### src/rtl/shift_reg_pkg.sv
// Shared types and the single-step shift/rotate function for univ_shift_register.
// Supports register widths up to MAX_W bits.
package shift_reg_pkg;

    localparam int unsigned MAX_W = 64;

    typedef enum logic [1:0] {
        MODE_SHL = 2'b00,
        MODE_SHR = 2'b01,
        MODE_ROL = 2'b10,
        MODE_ROR = 2'b11
    } mode_e;

    typedef enum logic {
        ST_IDLE  = 1'b0,
        ST_BURST = 1'b1
    } state_e;

    typedef logic [MAX_W-1:0] word_t;

    typedef struct packed {
        logic  serial;
        word_t q;
    } step_t;

    // q must arrive zero-extended above bit width-1; the result keeps that property.
    function automatic step_t shift_step(word_t q, int unsigned width, mode_e mode, logic din);
        step_t r;
        word_t mask;
        word_t msb_aligned;
        logic  out_bit;
        logic  in_bit;
        mask        = (word_t'(1) << width) - word_t'(1);
        msb_aligned = q >> (width - 1);
        out_bit     = (mode == MODE_SHL || mode == MODE_ROL) ? msb_aligned[0] : q[0];
        in_bit      = mode[1] ? out_bit : din;
        if (mode == MODE_SHL || mode == MODE_ROL)
            r.q = ((q << 1) | word_t'(in_bit)) & mask;
        else
            r.q = (q >> 1) | (word_t'(in_bit) << (width - 1));
        r.serial = out_bit;
        return r;
    endfunction

endpackage

### src/rtl/univ_shift_register.sv
// Universal shift/rotate register with single-step, N-step burst and parallel load.
// Optional PARITY output (XOR of q) when SHIFT_REG_PARITY_EN is defined.
module univ_shift_register
    import shift_reg_pkg::*;
#(
    parameter int unsigned WIDTH = 8,
    parameter int unsigned LEN_W = $clog2(WIDTH + 1)
) (
    input  logic             CLK,
    input  logic             RESET_N,
    input  logic             LOAD,
    input  logic [WIDTH-1:0] PDATA,
    input  logic             SHIFT_ENABLE,
    input  logic [1:0]       MODE,
    input  logic             DATA_IN,
    input  logic             BURST_START,
    input  logic [LEN_W-1:0] BURST_LEN,
    output logic [WIDTH-1:0] q,
    output logic             SERIAL_OUT,
    output logic             BUSY,
    output logic             DONE
`ifdef SHIFT_REG_PARITY_EN
    ,
    output logic             PARITY
`endif
);

    localparam logic [LEN_W-1:0] WIDTH_L = LEN_W'(WIDTH);

    state_e           state;
    mode_e            mode_r;
    mode_e            step_mode;
    logic [LEN_W-1:0] cnt;
    step_t            nxt;
    logic [WIDTH-1:0] nxt_q;

    always_comb begin
        step_mode = (state == ST_BURST) ? mode_r : mode_e'(MODE);
        nxt       = shift_step(word_t'(q), WIDTH, step_mode, DATA_IN);
        nxt_q     = nxt.q[WIDTH-1:0];
    end

    if (WIDTH < MAX_W) begin : g_hi
        logic unused_hi;
        assign unused_hi = ^nxt.q[MAX_W-1:WIDTH];
    end

    always_ff @(posedge CLK or negedge RESET_N) begin
        if (!RESET_N) begin
            q          <= '0;
            SERIAL_OUT <= 1'b0;
            BUSY       <= 1'b0;
            DONE       <= 1'b0;
            state      <= ST_IDLE;
            mode_r     <= MODE_SHL;
            cnt        <= '0;
        end else begin
            DONE <= 1'b0;
            if (LOAD) begin
                // Load wins in either state; an aborted burst gets no DONE.
                q     <= PDATA;
                state <= ST_IDLE;
                BUSY  <= 1'b0;
                cnt   <= '0;
            end else if (state == ST_BURST) begin
                q          <= nxt_q;
                SERIAL_OUT <= nxt.serial;
                cnt        <= cnt - LEN_W'(1);
                if (cnt == LEN_W'(1)) begin
                    state <= ST_IDLE;
                    BUSY  <= 1'b0;
                    DONE  <= 1'b1;
                end
            end else if (BURST_START) begin
                if (BURST_LEN == '0) begin
                    DONE <= 1'b1;
                end else begin
                    cnt    <= (BURST_LEN > WIDTH_L) ? WIDTH_L : BURST_LEN;
                    mode_r <= mode_e'(MODE);
                    state  <= ST_BURST;
                    BUSY   <= 1'b1;
                end
            end else if (SHIFT_ENABLE) begin
                q          <= nxt_q;
                SERIAL_OUT <= nxt.serial;
            end
        end
    end

`ifdef SHIFT_REG_PARITY_EN
    always_comb PARITY = ^q;
`endif

endmodule

### config.mk
export PLATFORM = ihp-sg13g2
export DESIGN_NAME = univ_shift_register
export DESIGN_NICKNAME = d
export VERILOG_FILES = /design/src/rtl/shift_reg_pkg.sv /design/src/rtl/univ_shift_register.sv
export SDC_FILE = /design/constraint.sdc
export NUM_CORES = 1
export LEC_CHECK = 0
export CORE_AREA = 20 20 99 87
export CTS_BUF_LIST = sg13g2_buf_8 sg13g2_buf_16
export DETAILED_ROUTE_END_ITERATION = 6
export DIE_AREA = 0 0 119 107
export DONT_BUFFER_PORTS = 1
export PLACE_DENSITY = 0.61
export SLEW_MARGIN = 20
export SYNTH_ARGS = -nofsm -noshare
export SYNTH_HDL_FRONTEND = slang
export SYNTH_SLANG_ARGS = --single-unit
### constraint.sdc
create_clock -name CLK -period 1.2 [get_ports CLK]
set_input_delay 0.06 -clock CLK [delete_from_list [all_inputs] [get_ports CLK]]
set_output_delay 0.06 -clock CLK [all_outputs]
set_load 0.02 [all_outputs]
==> results of run 1 <==
path summary, 6_finish.rpt:
path                                          to  cells past startpoint
hold / removal                  q[1]$_DFFE_PN0P_                      1
min in group asynchronous       q[4]$_DFFE_PN0P_                      0
setup reg to reg           mode_r[0]$_DFFE_PN0P_                      5
hold reg to reg               cnt[3]$_DFFE_PN0P_                      2
max in group asynchronous  mode_r[0]$_DFFE_PN0P_                      0
setup / recovery           mode_r[0]$_DFFE_PN0P_                      5
cell usage after synthesis, drive strengths merged:
cell    count  area (um^2)
dfrbpq     18        881.8
a221oi      5        72.58
or4         1        14.52
nor3        3        27.22
nand2      12        87.09
a21oi       8        78.02
nor2        9        65.32
nor2b      13        121.6
nand2b      5        45.36
mux2       12        219.5
and2        2        18.14
or2         1        10.89
nand3b      1        12.70
buf         6        105.2
a22oi       8        86.79
nor4        1        10.89
nand3       1        9.072
o21ai       3        27.22
inv         6        32.66
layer usage:
metal	part of all wire [%]	vias up
Metal5	0	-
Metal4	0.14	0
Metal3	40	4
Metal2	60	386
Metal1	-	425
kinds of logic (layout without fill, tap and decap cells):
group | Yosys count | count (layout) | share of synthesized area, %
multiplexers | 12 | 12 | 11.40
AO/OA/AOI/OAI | 24 | 24 | 13.73
AND/OR/NAND/NOR | 49 | 49 | 21.94
flip-flops | 18 | 18 | 45.77
buffers and inverters | 12 | 17 | 7.157
layout make-up:
class	instances	area, um^2	share of cell area, %
repair buffers	4	38.10	1.916
inverters	6	32.66	1.642
clock inverters	2	10.89	0.5474
clock buffers	5	117.9	5.931
multi-input cells	85	907.2	45.62
flip-flops and latches	18	881.8	44.34
where the power goes:
group	internal (uW)	switching (uW)	total, uW
sequential	906	85.2	991
clock	311	165	476
combinational	112	78.5	190
total	1330	329	1660
state kept, by name, indices dropped and copies added, names as in the netlist:
register    flops
q               8
cnt             4
mode_r          2
BUSY            1
DONE            1
SERIAL_OUT      1
state           1
cell usage in the layout (no fill, tap or decap):
cell type      count
nor2b_1           12
nand2b_1           5
mux2_2             1
a22oi_1            8
and2_1             2
or4_1              1
or2_2              1
nor2_1             9
nor2b_2            1
buf_8              5
nor4_1             1
dfrbpq_1          18
nand3b_1           1
dlygate4sd3_1      1
a21oi_1            7
buf_1              3
nand2_1           12
nor3_1             3
a221oi_1           5
inv_1              8
a21oi_2            1
nand3_1            1
mux2_1            11
o21ai_1            3
per-stage QoR:
stage	area [um^2]	hold WS, ps
after global routing	1989	11.74
after CTS	1989	8.455
after floorplan	1927	157.0
after detailed placement	1843	130.9
final	1989	2.591
after global placement	1843	131.3
what timing repair did:
action / 4_1_cts / 5_1_grt
setup buffers: 0 / 0
hold buffers: 1 / 0
resized for setup: 0 / 0
endpoints found under the hold margin: 7 / 0
==> run metrics, run 1 <==
Setup WS pre-CTS=149.8 ps; vias in the first global route=between 800 and 900; largest net degree at the start of global routing=20; library cells used by synthesis=25; FF-to-FF setup slack=~140 ps; fraction of layout cells with a size suffix above 1=7.500%; Critical Path Start=state$_DFF_PN0_; CP cell instances=buf_1, nor2b_2, nand2_1, nor2_1, mux2_1; # Taps=0; Post-Syn Area=1927 um^2; f_max=~940 MHz; Initial Utilization=38.09%; Slew Viols, Final=0; DRT iter0 DRCs=38; Metal3 WL=1473 um; Max Root-Sink Buffers=2; post-DP HPWL=around 2800 um; Final Hold Violating Endpoints=0; min Tclk post-route=1064 ps; Syn-to-layout area delta=3.201%; hold wc startpoint=LOAD; DR vias/cell=6.792; fin cells=120; worst r2r src=state$_DFF_PN0_; row count=17; fin worst setup slack=136.4 ps; antenna-violating nets left=0; Clk Latency, worst-skew pair=140 ps; Metal3 usage=6.328%; GR Util Metal4=0%; worst setup path class=reg -> reg; Final Setup Violations=0; I/O Pins=31; peak fanout along the critical path=8; Critical Path End Type=flop; busiest layer in global routing=Metal2; die area=~13000 um^2; via count=815; drt drc=0; diode count=0; syn_nets=135; Power Dens Cells=833.8 nW/um^2; Metal2 Usage GRT=11.85%; CTS Sinks=18; TritonCTS clock tree=done; first-pass GRT wire length=5868 um; Final Util=39.31%; core box area=5059 um^2; routed wl Metal4=roughly 5 um; status=finished clean; Fin Setup TNS=0 ps; CP Data Required Time=1220 ps; Tightest Pin Transition=276.1 ps; Slowest-stage cell, CP=dfrbpq_1; unrepaired setup endpoints after global routing=no; synth warn=1; Pre-Repair DR Iteration Count=4; Routed WL per cell=a little over 30 um; GRT Total Usage=4.334%; crit share post-route=between 80% and 90%; Worst Hold Class=in -> reg; FILL cells=311; die width=119 um; register area share after synthesis=about 46%; Synth Instances=115; max-fanout violation count=0; DIE HEIGHT=107 um; fin nets=140; dpl cells=112; CP peak stage delay=240 ps; initial antenna violation count=0; Setup crit start kind=flop; Max Cap Violations=0; CP Buf/Inv Count=1; Critical Path AT=1080 ps; total routed wirelength=3671 um; clock root cell=buf_8; slew margin rel.=88.99%; gp weighted congestion=0.4758; Leakage=0.2021 uW; Synth Register Bits=18; Power Total=~1700 uW; GR Overflow Total=0; PortBufs=0; wire length on Metal2=2192 um; clk slew on worst S/H paths=30 ps; Worst Skew=about 4.3 ps; Peak supply drop=4.721 mV; crit-path leading delay family=simple AND/OR/NAND/NOR gates; Mapped Avg Cell Area=16.76 um^2; TritonCTS Buffers=5; CTS HTree Levels=2
Note: power is estimated with default switching activity, not from simulation.
==> inputs of run 2 (changes only) <==
==> constraint.sdc (replaced) <==
create_clock -name CLK -period 1.3 [get_ports CLK]
set_input_delay 0.065 -clock CLK [delete_from_list [all_inputs] [get_ports CLK]]
set_output_delay 0.065 -clock CLK [all_outputs]
set_load 0.02 [all_outputs]
==> run 2 against run 1 <==
Compared with the run above:
- combinational power is 6% lower
- largest cell class unchanged
- core utilization grew 0.32 points
- clock skew fell by 1.8 ps
- critical path depth is the same
- critical endpoint is now q[7]$_DFFE_PN0P_
- highest routed layer unchanged
==> run metrics, run 2 (synthesis results as in run 1) <==
CP Data Required Time=1300 ps (was 1220 ps); unrepaired setup endpoints after global routing=no (unchanged); Regs by FF count=q: 8 flops, cnt: 4 flops, mode_r: 2 flops (unchanged); row count=17 (unchanged); crit share post-route=80.19% (was 88.63%); Setup WS pre-CTS=278.0 ps (was 149.8 ps); Reg with most FFs=q (unchanged); max reg flops=8 (unchanged); CP peak stage delay=240 ps (about the same); clk slew on worst S/H paths=30 ps (about the same); GR Overflow Total=0 (unchanged); Tightest Pin Transition=249.9 ps (was 276.1 ps); Post-CTS Setup Bufs=0 (unchanged); wire length on Metal2=2139 um (was 2192 um); I/O Pins=31 (unchanged); max-fanout violation count=0 (unchanged); die width=119 um (unchanged); most frequent cells in the layout=dfrbpq_1, nor2b_1, nand2_1 (unchanged); PortBufs=0 (unchanged); largest net degree at the start of global routing=21 (was 20); DIE HEIGHT=107 um (unchanged); core box area=5059 um^2 (unchanged); Syn-to-layout area delta=4.049% (was 3.201%); Critical Path Start=state$_DFF_PN0_ (unchanged); Final Hold Violating Endpoints=0 (unchanged); CP cell instances=buf_1, mux2_2, nor2b_1, o21ai_1, a221oi_1 (was buf_1, nor2b_2, nand2_1, nor2_1, mux2_1); Peak supply drop=3.719 mV (was 4.721 mV); worst setup path class=reg -> reg (unchanged); # Taps=0 (unchanged); slew margin rel.=90.03% (was 88.99%); total routed wirelength=3612 um (was 3671 um); CP Buf/Inv Count=1 (unchanged); drt drc=0 (unchanged); crit-path leading delay family=flip-flops (was simple AND/OR/NAND/NOR gates); hold_ws=10.60 ps (was 2.591 ps); Pre-Repair DR Iteration Count=4 (unchanged); Slew Viols, Final=0 (unchanged); Placement Cell Area=1843 um^2 (unchanged); most common cell after layout, fill and taps aside=dfrbpq_1 (unchanged); Clk Latency, worst-skew pair=140 ps (about the same); Routed WL per cell=29.85 um (was 30.59 um); CTS Sinks=18 (unchanged); Critical Path End Type=flop (unchanged); CTS HTree Levels=2 (unchanged); hold wc startpoint=LOAD (unchanged); fraction of layout cells with a size suffix above 1=7.438% (was 7.500%); fin worst setup slack=257.5 ps (was 136.4 ps); diode count=0 (unchanged); Metal3 WL=1457 um (was 1473 um); vias in the first global route=874 (was 889); Slowest-stage cell, CP=dfrbpq_1 (unchanged); Critical Path AT=1040 ps (was 1080 ps); Worst Hold Class=in -> reg (unchanged); CTS-repair resized insts=0 (unchanged); DRT iter0 DRCs=37 (was 38); worst r2r src=state$_DFF_PN0_ (unchanged); clock root cell=buf_8 (unchanged); Power Dens Cells=763.0 nW/um^2 (was 833.8 nW/um^2); initial antenna violation count=0 (unchanged); first-pass GRT wire length=5824 um (was 5868 um); GRT Total Usage=4.260% (was 4.334%); Setup crit start kind=flop (unchanged); Fin Setup TNS=0 ps (unchanged); top routing layer used=Metal4 (unchanged); TritonCTS clock tree=done (unchanged); DR vias/cell=6.843 (was 6.792); Max Cap Violations=0 (unchanged); gp weighted congestion=0.4781 (was 0.4758); antenna-violating nets left=0 (unchanged); peak fanout along the critical path=6 (was 8); Initial Utilization=38.09% (unchanged); fin nets=141 (was 140); die area=12730 um^2 (unchanged); Leakage=0.2005 uW (was 0.2021 uW); post-DP HPWL=2765 um (was 2799 um); Max Root-Sink Buffers=2 (unchanged); Final Setup Violations=0 (unchanged); f_max=959.3 MHz (was 940.2 MHz); min Tclk post-route=1042 ps (was 1064 ps); Worst Skew=2.490 ps (was 4.292 ps); via count=828 (was 815); status=finished clean (unchanged); routed wl Metal4=15 um (was 5 um); TritonCTS Buffers=5 (unchanged); final instance area=2005 um^2 (was 1989 um^2)
[run 2: changes by cell type in the layout (fill, tap and decap cells not counted)]
cell	previous run	this run
dlygate4sd3_1	1	2
[run 2: what timing repair did]
action / in CTS / in global routing
hold endpoints to repair: 6 / 0
endpoints found under the setup margin: 0 / 0
hold buffers: 2 / 0
[run 2: layer usage]
metal / vias up / GRT usage [%]
Metal4: 0 / 0
Metal2: 392 / 12.05
Metal3: 4 / 5.932
Metal5: - / 0
Metal1: 432 / -
[run 2: metrics by stage]
stage / std cells / util (%) / total power [uW]
after floorplan: 115 / - / 1075
after global routing: 121 / 39.63 / 1591
after detailed placement: 112 / 36.44 / 1095
after global placement: 112 / 36.44 / 1092
after CTS: 121 / 39.63 / 1540
final: 121 / 39.63 / 1530
[run 2: power breakdown]
group	total [uW]	internal, uW	switching (uW)
clock	437	287	150
combinational	178	105	73.3
sequential	914	836	78.0
total	1530	1230	301
[run 2: worst register-to-register path: cells and delay by family, from the launching register on]
family	cells	stage delay (ps)
AND/OR/NAND/NOR	1	90
AO/OA/AOI/OAI	2	220
multiplexers	1	200
buffers and inverters	1	150
flip-flops	1	240
[run 2: final timing paths]
path,to,slack [ps],depth (start not counted)
max,q[7]$_DFFE_PN0P_,260,5
min,q[1]$_DFFE_PN0P_,10,1
max reg2reg,q[7]$_DFFE_PN0P_,260,5
min reg2reg,cnt[3]$_DFFE_PN0P_,320,2
max in group asynchronous,BUSY$_DFFE_PN0P_,1260,0
min in group asynchronous,cnt[3]$_DFFE_PN0P_,20,0
[run 2: final cells by class]
type	count	area (um^2)
Clock buffer	5	117.9
Clock inverter	2	10.89
Inverter	6	32.66
Sequential cell	18	881.8
Multi-Input combinational cell	85	907.2
Fill cell	319	3054
Timing Repair Buffer	5	54.43
==> inputs of run 3 (changes only) <==
--- a/config.mk
+++ b/config.mk
@@ -10,7 +10,7 @@
 export DETAILED_ROUTE_END_ITERATION = 6
 export DIE_AREA = 0 0 119 107
 export DONT_BUFFER_PORTS = 1
-export PLACE_DENSITY = 0.61
+export PLACE_DENSITY = 0.63
 export SLEW_MARGIN = 20
 export SYNTH_ARGS = -nofsm -noshare
 export SYNTH_HDL_FRONTEND = slang
==> constraint.sdc (replaced) <==
create_clock -name CLK -period 0.9 [get_ports CLK]
set_input_delay 0.045 -clock CLK [delete_from_list [all_inputs] [get_ports CLK]]
set_output_delay 0.045 -clock CLK [all_outputs]
set_load 0.02 [all_outputs]
==> run 3 against run 2 <==
Compared with the run above:
- the flow now finishes with violations (negative setup slack)
- largest power group unchanged
- non-clock buffer count rose by 13
- critical endpoint is now q[6]$_DFFE_PN0P_
- power rose by 49%
- fmax rose by 16%
- sequential power rose by 42%
- clock power rose by 48%
- critical path type unchanged
- register-to-register slack got worse by 260 ps
- global-route usage barely moved
==> run metrics, run 3 (synthesis results as in run 1) <==
FF-to-FF setup slack=-0.8 ps (was 260 ps); Reg power frac=57.0% (was 59.8%); Setup WS pre-CTS=-44.28 ps (was 278.0 ps); Power Dens Cells=1064 nW/um^2 (was 763.0 nW/um^2); Final Hold Violating Endpoints=0 (unchanged); Critical Path AT=890 ps (was 1040 ps); crit share post-route=100.1% (was 80.19%); # Taps=0 (unchanged); CP cell instances=mux2_2, buf_8, mux2_1, nor2b_1, a221oi_1 (was buf_1, mux2_2, nor2b_1, o21ai_1, a221oi_1); Syn-to-layout area delta=11.11% (was 4.049%); CTS Sinks=18 (unchanged); Slowest-stage cell, CP=dfrbpq_2 (was dfrbpq_1); Reg with most FFs=q (unchanged); antenna-violating nets left=0 (unchanged); CP Data Required Time=890 ps (was 1300 ps); GRT Total Usage=4.219% (was 4.260%); PortBufs=0 (unchanged); R2R depth=5 (unchanged); clock root cell=buf_8 (unchanged); Routed WL per cell=27.76 um (was 29.85 um); peak fanout along the critical path=6 (unchanged); total routed wirelength=3748 um (was 3612 um); Worst Skew=3.161 ps (was 2.490 ps); CTS HTree Levels=2 (unchanged); Critical Path End Type=flop (unchanged); max reg flops=8 (unchanged); gp weighted congestion=0.4863 (was 0.4781); fin nets=154 (was 141); first-pass GRT wire length=5731 um (was 5824 um); Setup crit start kind=flop (unchanged); CP peak stage delay=200 ps (was 240 ps); status=finished with violations (was finished clean); initial antenna violation count=0 (unchanged); Tightest Pin Transition=307.9 ps (was 249.9 ps); GR Overflow Total=0 (unchanged); Slew Viols, Final=0 (unchanged); Clk pwr share=28.4% (was 28.6%); most common cell after layout, fill and taps aside=dfrbpq_1 (unchanged); via count=872 (was 828); slew margin rel.=87.72% (was 90.03%); drt drc=0 (unchanged); unrepaired setup endpoints after global routing=yes (was no); Leakage=0.1914 uW (was 0.2005 uW); hold_ws=2.451 ps (was 10.60 ps); max-fanout violation count=0 (unchanged); TritonCTS Buffers=5 (unchanged); Worst Hold Class=in -> async (was in -> reg); Final Setup Violations=1 (was 0); DR vias/cell=6.459 (was 6.843); fraction of layout cells with a size suffix above 1=13.33% (was 7.438%); vias in the first global route=874 (unchanged); f_max=1110 MHz (was 959.3 MHz); sw frac=20.26% (was 19.68%); Regs by FF count=q: 8 flops, cnt: 4 flops, mode_r: 2 flops (unchanged); most frequent cells in the layout=dfrbpq_1, buf_1, nor2b_1, nand2_1, mux2_1 (was dfrbpq_1, nor2b_1, nand2_1); DRT iter0 DRCs=26 (was 37); Initial Utilization=38.09% (unchanged); diode count=0 (unchanged); Combinational Power Share=14.7% (was 11.7%); Max Cap Violations=0 (unchanged); failing checks=negative setup slack; Internal=1816 uW (was 1228 uW); row count=17 (unchanged); I/O Pins=31 (unchanged); post-DP HPWL=2797 um (was 2765 um); core box area=5059 um^2 (unchanged); die width=119 um (unchanged); worst setup path class=reg -> reg (unchanged); min Tclk post-route=900.8 ps (was 1042 ps); Pre-Repair DR Iteration Count=4 (unchanged); Clk Latency, worst-skew pair=140 ps (about the same); clk slew on worst S/H paths=30 ps (about the same); worst r2r src=state$_DFF_PN0_ (unchanged); TritonCTS clock tree=done (unchanged); NetSw=461.4 uW (was 301.0 uW); fin worst setup slack=-0.7929 ps (was 257.5 ps); Max Root-Sink Buffers=2 (unchanged); R2R Path End=q[6]$_DFFE_PN0P_ (was q[7]$_DFFE_PN0P_); DIE HEIGHT=107 um (unchanged); Peak supply drop=10.98 mV (was 3.719 mV); die area=12730 um^2 (unchanged); largest net degree at the start of global routing=19 (was 21)
## run 3: worst max path at each step
stage	endpoint	from	cells past startpoint	slack, ps
3_3_place_gp	q[1]$_DFFE_PN0P_	state$_DFF_PN0_	5	30
3_5_place_dp	cnt[3]$_DFFE_PN0P_	state$_DFF_PN0_	5	-40
6_report	q[6]$_DFFE_PN0P_	state$_DFF_PN0_	5	-0.8
2_1_floorplan	q[7]$_DFFE_PN0P_	state$_DFF_PN0_	6	20
4_1_cts	q[6]$_DFFE_PN0P_	state$_DFF_PN0_	5	-0.6
5_1_grt	q[6]$_DFFE_PN0P_	state$_DFF_PN0_	5	-40
## run 3: worst max-delay path, delay by kind of cell, from the launching register on
kind            cells  cell delay, ps
compound gates      1              90
buf+inv             1              90
flops               1             200
mux                 2             330
simple gates        1              40
## run 3: timing repair
action                     4_1_cts  5_1_grt
setup buffers                    1        3
pin swaps                        0        2
resized for setup                1        6
setup endpoints to repair        4       10
hold buffers                     1        0
hold endpoints to repair         8        0
## run 3: area by class of cell
type                            count  area, um^2
Clock buffer                        5       117.9
Clock inverter                      3       16.33
Fill cell                         325        2918
Inverter                            6       32.66
Multi-Input combinational cell     85       932.6
Sequential cell                    18       883.6
Timing Repair Buffer               18       157.9
## run 3: routing by layer
| metal | wire (um) | GRT usage (%) | up-vias |
|---|---|---|---|
| Metal1 | - | - | 462 |
| Metal5 | 0 | 0 | - |
| Metal4 | 23 | 0 | 0 |
| Metal3 | 1552 | 5.734 | 8 |
| Metal2 | 2172 | 12.13 | 402 |
## run 3: power groups by stage
stage                     Clock (uW)  Combinational, uW  Sequential [uW]
after detailed placement           0                307             1310
after floorplan                    0                254             1300
after global placement             0                300             1310
after global routing             691                362             1310
after CTS                        661                317             1300
final                            646                334             1300
## run 3: stage by stage
stage	area (um^2)	power [uW]	utilization (%)	std cells	setup TNS, ps
floorplan	1929	1555	-	115	0
global placement	1934	1607	38.24	122	0
detailed placement	1934	1614	38.24	122	-44.28
CTS	2099	2279	41.50	132	-0.6298
global route	2141	2362	42.32	135	-198.4
finish	2141	2277	42.32	135	-0.7929
